### src/rtl/bcd_down_counter_999.sv
// Loadable 3-digit BCD countdown timer, 999..000, with terminal-count pulse.
// Optional periodic auto-reload is enabled with `define BCD_AUTO_RELOAD_EN.
module bcd_down_counter_999 #(
    parameter int unsigned TICK_DIV = 1
) (
    input  logic       clock,
    input  logic       reset,
    input  logic       load,
    input  logic [3:0] load_d2,
    input  logic [3:0] load_d1,
    input  logic [3:0] load_d0,
    input  logic       start,
    input  logic       pause,
    output logic [3:0] d2,
    output logic [3:0] d1,
    output logic [3:0] d0,
    output logic       busy,
    output logic       done
);

    typedef enum logic [1:0] {
        S_IDLE,
        S_RUN,
        S_PAUSED,
        S_DONE
    } state_t;

    localparam int unsigned PW = (TICK_DIV > 1) ? $clog2(TICK_DIV) : 1;
    localparam logic [PW-1:0] PS_MAX = PW'(TICK_DIV - 1);

    state_t        state_q, state_d;
    logic [PW-1:0] ps_q, ps_d;
    logic [3:0]    d2_q, d2_d;
    logic [3:0]    d1_q, d1_d;
    logic [3:0]    d0_q, d0_d;
    logic          busy_q, busy_d;
    logic          done_q, done_d;

    logic [3:0]    ld2, ld1, ld0;
    logic [3:0]    dec2, dec1, dec0;
    logic          dec_zero;
    logic          val_zero;

    // Out-of-range preset digits saturate at 9 so the invariant holds.
    function automatic logic [3:0] clamp9(input logic [3:0] x);
        return (x > 4'd9) ? 4'd9 : x;
    endfunction

    assign ld2 = clamp9(load_d2);
    assign ld1 = clamp9(load_d1);
    assign ld0 = clamp9(load_d0);

`ifdef BCD_AUTO_RELOAD_EN
    logic [3:0] rl2_q, rl1_q, rl0_q;
    logic [3:0] rl2_d, rl1_d, rl0_d;
    logic       rl_zero;

    assign rl_zero = ({rl2_q, rl1_q, rl0_q} == 12'h000);

    // Reload register follows each accepted (clamped) preset.
    always_comb begin
        rl2_d = rl2_q;
        rl1_d = rl1_q;
        rl0_d = rl0_q;
        if (load) begin
            rl2_d = ld2;
            rl1_d = ld1;
            rl0_d = ld0;
        end
    end

    // Reload register storage.
    always_ff @(posedge clock or posedge reset) begin
        if (reset) begin
            rl2_q <= 4'd0;
            rl1_q <= 4'd0;
            rl0_q <= 4'd0;
        end else begin
            rl2_q <= rl2_d;
            rl1_q <= rl1_d;
            rl0_q <= rl0_d;
        end
    end
`endif

    // BCD borrow chain; never evaluated at 000 while running.
    always_comb begin
        dec2 = d2_q;
        dec1 = d1_q;
        dec0 = d0_q - 4'd1;
        if (d0_q == 4'd0) begin
            dec0 = 4'd9;
            if (d1_q == 4'd0) begin
                dec1 = 4'd9;
                dec2 = d2_q - 4'd1;
            end else begin
                dec1 = d1_q - 4'd1;
            end
        end
    end

    assign dec_zero = ({dec2, dec1, dec0} == 12'h000);
    assign val_zero = ({d2_q, d1_q, d0_q} == 12'h000);

    // Next-state: load > start > pause, then prescaled countdown.
    always_comb begin
        state_d = state_q;
        ps_d    = ps_q;
        d2_d    = d2_q;
        d1_d    = d1_q;
        d0_d    = d0_q;
        done_d  = 1'b0;
        if (load) begin
            d2_d    = ld2;
            d1_d    = ld1;
            d0_d    = ld0;
            state_d = S_IDLE;
            ps_d    = '0;
        end else if (start && (state_q == S_IDLE || state_q == S_PAUSED)) begin
            if (val_zero) begin
                state_d = S_DONE;
                done_d  = 1'b1;
            end else begin
                state_d = S_RUN;
            end
        end else if (pause && state_q == S_RUN) begin
            state_d = S_PAUSED;
        end else if (state_q == S_RUN) begin
            if (ps_q == PS_MAX) begin
                ps_d = '0;
                d2_d = dec2;
                d1_d = dec1;
                d0_d = dec0;
                if (dec_zero) begin
                    done_d  = 1'b1;
`ifdef BCD_AUTO_RELOAD_EN
                    if (!rl_zero) begin
                        d2_d = rl2_q;
                        d1_d = rl1_q;
                        d0_d = rl0_q;
                    end else begin
                        state_d = S_DONE;
                    end
`else
                    state_d = S_DONE;
`endif
                end
            end else begin
                ps_d = ps_q + PW'(1);
            end
        end
        busy_d = (state_d == S_RUN);
    end

    // State, prescaler, digits and registered status outputs.
    always_ff @(posedge clock or posedge reset) begin
        if (reset) begin
            state_q <= S_IDLE;
            ps_q    <= '0;
            d2_q    <= 4'd0;
            d1_q    <= 4'd0;
            d0_q    <= 4'd0;
            busy_q  <= 1'b0;
            done_q  <= 1'b0;
        end else begin
            state_q <= state_d;
            ps_q    <= ps_d;
            d2_q    <= d2_d;
            d1_q    <= d1_d;
            d0_q    <= d0_d;
            busy_q  <= busy_d;
            done_q  <= done_d;
        end
    end

    assign d2   = d2_q;
    assign d1   = d1_q;
    assign d0   = d0_q;
    assign busy = busy_q;
    assign done = done_q;

endmodule

### config.mk
export PLATFORM = asap7
export DESIGN_NAME = bcd_down_counter_999
export DESIGN_NICKNAME = d
export VERILOG_FILES = /design/src/rtl/bcd_down_counter_999.sv
export SDC_FILE = /design/constraint.sdc
export NUM_CORES = 1
export LEC_CHECK = 0
export CORE_ASPECT_RATIO = 1.25
export CORE_MARGIN = 3
export CORE_UTILIZATION = 30
export CORNER = BC
export DETAILED_ROUTE_END_ITERATION = 10
export DONT_BUFFER_PORTS = 1
export PLACE_DENSITY_LB_ADDON = 0.3
export SYNTH_ARGS = -nofsm -noshare
export SYNTH_HDL_FRONTEND = slang
export SYNTH_SLANG_ARGS = --single-unit
### constraint.sdc
# times in ps, capacitances in fF
create_clock -name clock -period 310 [get_ports clock]
set_clock_uncertainty 20 [all_clocks]
set_input_delay 46.5 -clock clock [delete_from_list [all_inputs] [get_ports clock]]
set_output_delay 46.5 -clock clock [all_outputs]
set_load 3 [all_outputs]
# Yosys cells after proc, flatten, opt, wreduce, memory -nomap -nowiden
# Cells that the tools add are included.
# Widths: inputs -> output; s select.
[totals]
latchBits = 0
inputBits = 17
romBits = 0
n_memories = 0
register_bits = 17
ramBits = 0
[classes]
bitwise = 0
n_lt_le_gt_ge = 3
n_reduce_logical = 11
div_mod_pow = 0
multipliers = 0
n_eq_ne = 6
add_sub_neg = 4
shifts = 0
n_mux = 42
[ops]
columns = ["operator", "n"]
rows = [
  ["$mux 4", 23],
  ["$logic_not 12->1", 2],
  ["$mux 2", 7],
  ["$gt 4x4->1 const B", 3],
  ["$mux 1", 12],
  ["$sub 4x1->4 const B", 3],
  ["$logic_not 4->1", 2],
  ["$ne 2x2->1 const B", 3],
  ["$eq 2x1->1 const B", 2],
  ["$reduce_and 4->1", 1],
  ["$reduce_and 3->1", 1],
  ["$eq 2x2->1 const B", 1],
  ["$logic_and 1x1->1", 2],
  ["$logic_not 2->1", 1],
  ["$reduce_bool 2->1", 1],
  ["$add 1x1->1 const B", 1],
  ["$logic_or 1x1->1", 1],
]

# Depth between registers and ports, before layout
# Gate-level depths: netlist of the first run.
[depth]
ltp_word = 11
mapped_depth = 6
mapped_depth_nobuf = 5

# Worst setup path before layout of the first run
# No wires, ideal clock.
[synth_timing]
path_type = "register to register"
start = "register d0_q[1] (netlist: d0[1])"
end = "register done_q (netlist: done)"
arrival_time_ps = 188.4
synth_period_minus_slack_ps = 223.1
slack_ps = 86.9
setup_ps = 14.7
t_required_ps = 275.3
path_stages_with_launch = 7
path_cell_list = "DFFASRHQNx1 > BUFx6f > AND5x2 > AND4x2 > XNOR2x1 > AND5x1 > OA21x2"
[synth_between]
elab_chain_cells = 9
[synth_lines]
columns = ["element", "line", "rtl"]
rows = [
  ["from (decl)", "35", "logic [3:0] d0_q, d0_d;"],
  ["from (signal assigned)", "162", "d0_q <= 4'd0;"],
  ["from (signal assigned)", "170", "d0_q <= d0_d;"],
  ["$sub 4x1->4 / $logic_not 4->1 (equally long branches)", "90, 91", ""],
  ["$mux 4", "91", "if (d0_q == 4'd0) begin"],
  ["$logic_not 12->1", "102", "assign dec_zero = ({dec2, dec1, dec0} == 12'h000);"],
  ["$mux 1", "134", "if (dec_zero) begin"],
  ["$mux 1", "129", "if (ps_q == PS_MAX) begin"],
  ["$mux 1", "128", "end else if (state_q == S_RUN) begin"],
  ["$mux 1", "126", "end else if (pause && state_q == S_RUN) begin"],
  ["$mux 1 *", "119", "end else if (start && (state_q == S_IDLE || state_q == S_PAUSED)) begin"],
  ["$mux 1 *", "113", "if (load) begin"],
  ["net done_d", "37", "logic done_q, done_d;"],
  ["to (signal assigned)", "172", "done_q <= done_d;"],
  ["to (decl)", "37", ""],
]
# The timed path passes the listed nets; every way through them passes the cells marked *.
# A chain may end at the register's enable or synchronous reset.

# Final worst setup path of the first run
[layout_timing]
start = "register d0_q[1] (netlist: d0[1])"
end = "register state_q[1]"
[layout_between]
elab_chain_cells = 9
[layout_lines]
columns = ["element", "line", "rtl"]
rows = [
  ["$sub 4x1->4 / $logic_not 4->1 (equally long branches)", "90, 91", ""],
  ["$mux 4", "91", ""],
  ["$logic_not 12->1", "102", ""],
  ["$mux 2", "134", ""],
  ["$mux 2", "129", ""],
  ["$mux 2", "128", ""],
  ["$mux 2", "126", ""],
  ["$mux 2 *", "119", ""],
  ["$mux 2 *", "113", ""],
  ["net state_d[1]", "31", "state_t state_q, state_d;"],
  ["to (signal assigned)", "166", "state_q <= state_d;"],
  ["to (decl)", "31", ""],
]
# Marks and branches as above.

==> results of run 1 <==
[synthesized netlist by cell type]
cell         count  share of area [%]
OR3x1           10                4.9
AND4x2           4                2.6
OA21x2           9                5.1
DFFASRHQNx1     16                 34
NAND2x1          5                2.4
OA211x2          5                3.3
BUFx2            6                2.4
AND2x2           8                3.9
BUFx4f           1               0.65
NOR2x1           2               0.98
OAI21x1          3                2.0
BUFx6f           1               0.82
INVx1           22                5.4
AND5x2           1                1.6
XNOR2x2          7                6.3
XNOR2x1          1               0.98
OR2x4            1               0.65
TIEHIx1          1               0.24
AOI21x1          5                3.3
AND5x1           4                2.6
OR4x1            1               0.57
AND3x1          13                6.4
NAND3x1          2                1.8
AO21x1          11                5.4
AND4x1           1               0.57
AND3x4           1                1.1
[metal layers]
layer / up-vias / track usage, %
M5: 0 / 1.81
M4: 22 / 1.79
M1: 489 / -
M7: - / 0
M6: 0 / 0
M3: 82 / 4.80
M2: 727 / 5.01
[kinds of logic (layout without fill, tap and decap cells)]
family,count (synthesis),after routing,share of synthesized area (%)
AO/OA/AOI/OAI,33,33,19.0
XOR/XNOR,8,8,7.27
buffers and inverters,30,27,9.31
flip-flops,16,16,34.0
other,1,16,0.245
AND/OR/NAND/NOR,53,53,30.2
[state kept, by name, indices dropped and copies added (netlist names)]
| signal | count |
|---|---|
| busy | 1 |
| d0 | 4 |
| d1 | 4 |
| d2 | 4 |
| done | 1 |
| state_q | 2 |
[metrics by stage]
step / util, % / setup slack [ps] / std cells / total power, mW / cell area, um^2
floorplan: - / 86.9 / 156 / 0.140 / 18.5
detailed placement: 34.2 / 73.9 / 210 / 0.142 / 19.6
CTS: 34.8 / 71.5 / 215 / 0.180 / 20.0
global placement: 34.2 / 77.3 / 210 / 0.142 / 19.6
finish: 34.8 / 69.5 / 215 / 0.178 / 20.0
global route: 34.8 / 67.0 / 215 / 0.185 / 20.0
[path summary, 6_finish.rpt]
kind | startpoint | to | slack, ps | depth (start not counted)
setup / recovery | d0[1]$_DFFE_PP0P_ | state_q[1]$_DFF_PP0_ | 70 | 5
hold / removal | reset | d1[1]$_DFFE_PP0P_ | 0.9 | 1
setup reg to reg | d0[1]$_DFFE_PP0P_ | state_q[1]$_DFF_PP0_ | 70 | 5
hold reg to reg | d2[0]$_DFFE_PP0P_ | d2[0]$_DFFE_PP0P_ | 40 | 2
max in group asynchronous | reset | done$_DFF_PP0_ | 249 | 1
min in group clock | load_d1[1] | d1[1]$_DFFE_PP0P_ | 2 | 2
[power by group]
| part | switching, mW | leakage (nW) | total, mW | internal, mW |
|---|---|---|---|---|
| Clock | 0.0244 | 0.130 | 0.0376 | 0.0132 |
| Combinational | 0.0328 | 8.16 | 0.0607 | 0.0279 |
| Sequential | 0.0130 | 1.82 | 0.0800 | 0.0670 |
[layout make-up]
| class | instances | area, um^2 | share of cell area (%) |
|---|---|---|---|
| multi-input cells | 94 | 10.1 | 50.5 |
| flip-flops and latches | 16 | 6.07 | 30.3 |
| well taps | 62 | 1.81 | 9.04 |
| inverters | 22 | 0.962 | 4.81 |
| tie cells | 16 | 0.700 | 3.50 |
| clock buffers | 3 | 0.219 | 1.09 |
| repair buffers | 2 | 0.146 | 0.729 |
==> summary.md, run 1 <==
| Metric | Value |
|---|---|
| M3 Wirelength | 186 um |
| Die Y | 14.6 um |
| Worst path cell trace | AND5x2, AND4x2, XNOR2x1, AND4x2, OA21x2 |
| Largest net degree at the start of global routing | 17 |
| Synth unique cells | 26 |
| Peak Freq | 4.16 GHz |
| Post-synthesis sequential area ratio | 34.0% |
| Slowest stage delay, CP | 63 ps |
| Crit. End Element | flip-flop |
| H-tree Lvls | 1 |
| DRT M2 WL | 144 um |
| GPL Wtd Cong | 0.471 |
| Post-route ant nets | 0 |
| Dpl hpwl | 346 um |
| Fill count | 297 |
| Synthesized area | 17.9 um^2 |
| # resized after CTS | 0 |
| CTS tree | done |
| Vias in the first global route | 1,211 |
| Vias | 1,320 |
| DR iter-0 viols | 36 |
| Max-cap viol count | 0 |
| Top delay family on crit path | simple AND/OR/NAND/NOR gates |
| Cells after synthesis | 141 |
| Vias/cell | 6.14 |
| CP required | 310 ps |
| Post-Route WL | 429 um |
| Pleak | 10.1 nW |
| RSZ-0062 raised after global routing | false |
| Grt total ovfl | 0 |
| Initial core utilization | 31.1% |
| CTS Hold Buffers Added | 2 |
| Final-report hold violation count | 0 |
| First-pass GRT wire length | 637 um |
| Most used cell, CP | AND4x2 |
| Most frequent cells in the layout | INVx1 (22), DFFASRHQNx1 (16), TIEHIx1 (16) |
| Hold slack final | 0.903 ps |
| Clk Latency, worst-skew pair | 32 ps |
| Routed WL per cell | 2.00 um |
| Most common cell after layout, fill and taps aside | INVx1 |
| Setup TNS Final | 0 ps |
| DIE WIDTH | 12.9 um |
| # diodes | 0 |
| Actual slew at the worst max-slew pin | 104 ps |
| #FFs+latches synth | 16 |
| Clock slew seen by the registers of the worst setup and hold paths | 21 ps |
| Clk sinks | 16 |
| Root Driver | BUFx2 |
| CP arrival | 241 ps |
| GRT Total Usage | 2.70% |
| Routed wl M4 | 55 um |
| Power Dens Cells | 8920 nW/um^2 |
| Worst Hold Class | primary input to async pin |
| Mean Syn Cell Area | 0.127 um^2 |
| Worst vdd ir | 1520 uV |
| Post-CTS Setup Bufs | 0 |
| YS warnings | 1 |
| 1st-pass router iterations | 4 |
| Final Cycle Share | 77.6% |
| Final setup vio count | 0 |
| Worst slew margin | 67.6% |
| # rows | 31 |
| Buf/Inv on CP | 0 |
| Worst path slowest cell | DFFASRHQNx1 |
| Clk buf depth | 2 |
| Fin. max-slew vios | 0 |
| Num CTS Buffers | 3 |
| # DRC | 0 |
| Share of cells above drive strength 1 | 26.8% |
| Crit Path Class | flip-flop to flip-flop |
| Tmin final | 240 ps |
| Ports | 31 |
| Max layer used | M5 |
| Startpoint types | flip-flop |
| Area grow syn2layout | 11.9% |
| Final nets | 172 |
| Die Area | 189 um^2 |
| Status | completed |
| Crit-path max FO | 9 |
| Core area | 57.4 um^2 |
| IO Port Bufs | 0 |
Power figures use the tool's default switching activity.
==> run 2: changes to the inputs <==
==> constraint.sdc (replaced) <==
# times in ps, capacitances in fF
create_clock -name clock -period 195 [get_ports clock]
set_clock_uncertainty 20 [all_clocks]
set_input_delay 29.25 -clock clock [delete_from_list [all_inputs] [get_ports clock]]
set_output_delay 29.25 -clock clock [all_outputs]
set_load 3 [all_outputs]
==> summary.md, run 2 (same netlist as run 1, synthesis figures left out) <==
| Metric | Value |
|---|---|
| Status | finished with violations |
| Failing checks | negative setup slack |
| Slowest stage delay, CP | 51 ps (-12 ps) |
| Fin. max-slew vios | 0 (unchanged) |
| CTS tree | done |
| Max-cap viol count | 0 (unchanged) |
| Actual slew at the worst max-slew pin | 90.3 ps (-13.6 ps) |
| Critical R2R Launch | d0[0]$_DFFE_PP0P_ |
| Worst path cell trace | AND5x2, AND4x2, XNOR2x1, AND4x2, OA21x2 |
| Final Cycle Share | 108% (+31 points) |
| GPL Wtd Cong | 0.478 (+1.4%) |
| # rows | 31 (unchanged) |
| Crit. End Element | flip-flop |
| Die Area | 189 um^2 (unchanged) |
| RSZ-0062 raised after global routing | true |
| Vias/cell | 5.66 (-7.9%) |
| Placed Cells | 242 (+15%) |
| Switching Fraction | 37.1% (-2.2 points) |
| Clk buf depth | 2 (unchanged) |
| Switching power total | 0.129 mW (+84%) |
| H-tree Lvls | 1 (unchanged) |
| Pre-CTS setup slack | -17.4 ps (-91.4 ps) |
| Final nets | 240 (+40%) |
| Worst Hold Class | primary input to flip-flop |
| R2R depth | 5 (unchanged) |
| Num CTS Buffers | 3 (unchanged) |
| Worst reg-to-reg setup slack | -16 ps (-86 ps) |
| Power Dens Cells | 13,300 nW/um^2 (+49%) |
| Peak Freq | 4.73 GHz (+14%) |
| DIE WIDTH | 12.9 um (unchanged) |
| Crit path to | state_q[1]$_DFF_PP0_ |
| Top delay family on crit path | simple AND/OR/NAND/NOR gates |
| Seq pwr share | 33.5% (-11 points) |
| Initial core utilization | 31.1% (unchanged) |
| # DRC | 0 (unchanged) |
| Final WS setup | -16.3 ps (-85.8 ps) |
| Routed WL per cell | 1.75 um (-12%) |
| IO Port Bufs | 0 (unchanged) |
| Ports | 31 (unchanged) |
| Clk Latency, worst-skew pair | 32 ps (about the same) |
| Crit-path max FO | 5 (-4) |
| Pleak | 15.3 nW (+51%) |
| Most common cell after layout, fill and taps aside | BUFx3 |
| Startpoint types | flip-flop |
| Worst setup startpoint | d0[0]$_DFFE_PP0P_ |
| Dpl hpwl | 371 um (+7.2%) |
| Vias in the first global route | 1,627 (+34%) |
| R2r endpoint | state_q[1]$_DFF_PP0_ |
| Root Driver | BUFx2 |
| Most used cell, CP | AND4x2 |
| Grt total ovfl | 0 (unchanged) |
| Worst vdd ir | 2930 uV (+93%) |
| Routed wl M4 | 55 um (unchanged) |
| Non-Filler Instances | 283 (+32%) |
| Die Y | 14.6 um (unchanged) |
| Core area | 57.4 um^2 (unchanged) |
| Post-route ant nets | 0 (unchanged) |
| Buf/Inv on CP | 0 (unchanged) |
| Area grow syn2layout | 46.1% |
| Clock slew seen by the registers of the worst setup and hold paths | 22 ps (about the same) |
| Crit Path Class | flip-flop to flip-flop |
| Largest net degree at the start of global routing | 17 (unchanged) |
| Vias | 1,601 (+21%) |
| DRT M2 WL | 148 um (+2.8%) |
| Comb pwr share | 49.1% (+15 points) |
| Worst slew margin | 71.8% (+4.2 points) |
| M3 Wirelength | 257 um (+38%) |
| Setup TNS Final | -77.7 ps (-77.7 ps) |
| Most frequent cells in the layout | BUFx3 (40), BUFx2 (30), INVx1 (21) |
| Final setup vio count | 7 (+7) |
| Share of cells above drive strength 1 | 50.7% (+24 points) |
| Tmin final | 211 ps (-29.2 ps) |
| 1st-pass router iterations | 2 (-2) |
| # diodes | 0 (unchanged) |
| GRT Total Usage | 3.15% (+0.45 points) |
| Clk pwr share | 17.4% (-3.7 points) |
| CP arrival | 212 ps (-29 ps) |
| Worst path slowest cell | DFFASRHQNx1 |
| Final-report hold violation count | 0 (unchanged) |
| Clk sinks | 16 (unchanged) |
| Critical Path Stages | 5 (unchanged) |
| Post-Route WL | 496 um (+16%) |
| First-pass GRT wire length | 766 um (+20%) |
| CP required | 195 ps (-115 ps) |
| Int Pwr | 0.218 mW (+100%) |
| DR iter-0 viols | 62 (+72%) |
==> run 2: changes by cell type in the layout (fill, tap and decap cells not counted) <==
cell and change:
INVx2 +1, OR3x1 -1, AND2x2 -1, AND5x2 +1
BUFx2 +25, AND3x4 +1, OR3x2 +1, BUFx6f +2
AND2x4 +1, INVx1 -1, AND3x1 -1, BUFx3 +40
==> run 2: timing repair <==
item                                   in CTS  in global routing
setup buffers                               7                  3
setup endpoints to repair                  11                 11
cloned                                      1                  0
endpoints found under the hold margin      31                  1
pin swaps                                  11                  7
hold buffers                               26                  1
resized for setup                           6                  0
==> run 2: power by group through the flow <==
| stage | combinational [mW] | clock [mW] | sequential [mW] |
|---|---|---|---|
| floorplan | 0.103 | 0 | 0.121 |
| global route | 0.178 | 0.0642 | 0.117 |
| global placement | 0.141 | 0 | 0.118 |
| CTS | 0.166 | 0.0595 | 0.116 |
| detailed placement | 0.142 | 0 | 0.118 |
| finish | 0.170 | 0.0603 | 0.116 |
==> run 2: metrics by stage <==
stage               instance area, um^2  hold slack (ps)  util, %  power, mW
CTS                                25.8           0.0395     44.9      0.342
global placement                   22.6             15.9     39.3      0.259
floorplan                          18.7             16.3        -      0.225
finish                             26.1            0.517     45.5      0.347
detailed placement                 22.6             15.9     39.3      0.260
global route                       26.1            0.587     45.5      0.359
==> run 2: final cells by class <==
cell class                      count  area (um^2)
Fill cell                         318         31.3
Tap cell                           62         1.81
Clock buffer                        3        0.219
Timing Repair Buffer               69         5.76
Inverter                           22        0.977
Sequential cell                    16         6.07
Tie cell                           16        0.700
Multi-Input combinational cell     95         10.6
==> run 2: how the worst min path moves through the flow <==
stage	from	slack [ps]	cells after the start	to
final	load_d2[2]	0.5	3	d2[2]$_DFFE_PP0P_
after global routing	load_d2[2]	0.6	3	d2[2]$_DFFE_PP0P_
after CTS	load_d2[3]	0.04	3	d2[3]$_DFFE_PP0P_
after detailed placement	load	16	1	d2[0]$_DFFE_PP0P_
after global placement	load	16	1	d2[0]$_DFFE_PP0P_
after floorplan	reset	16	1	busy$_DFF_PP0_
==> run 2: layer usage <==
metal | track usage [%] | part of all wire [%] | vias up
M6 | 0 | 0 | 0
M5 | 1.43 | 7.1 | 0
M3 | 6.91 | 52 | 85
M1 | - | - | 629
M4 | 1.67 | 11 | 25
M7 | 0 | 0 | -
M2 | 5.32 | 30 | 862
==> run 2: worst register-to-register path, delay by kind of cell (launching register included) <==
| kind | cells | stage delay [ps] |
|---|---|---|
| AOI/OAI and AO/OA | 1 | 16 |
| xor gates and xnor gates | 1 | 18 |
| DFF | 1 | 51 |
| and+or+nand+nor | 3 | 95 |
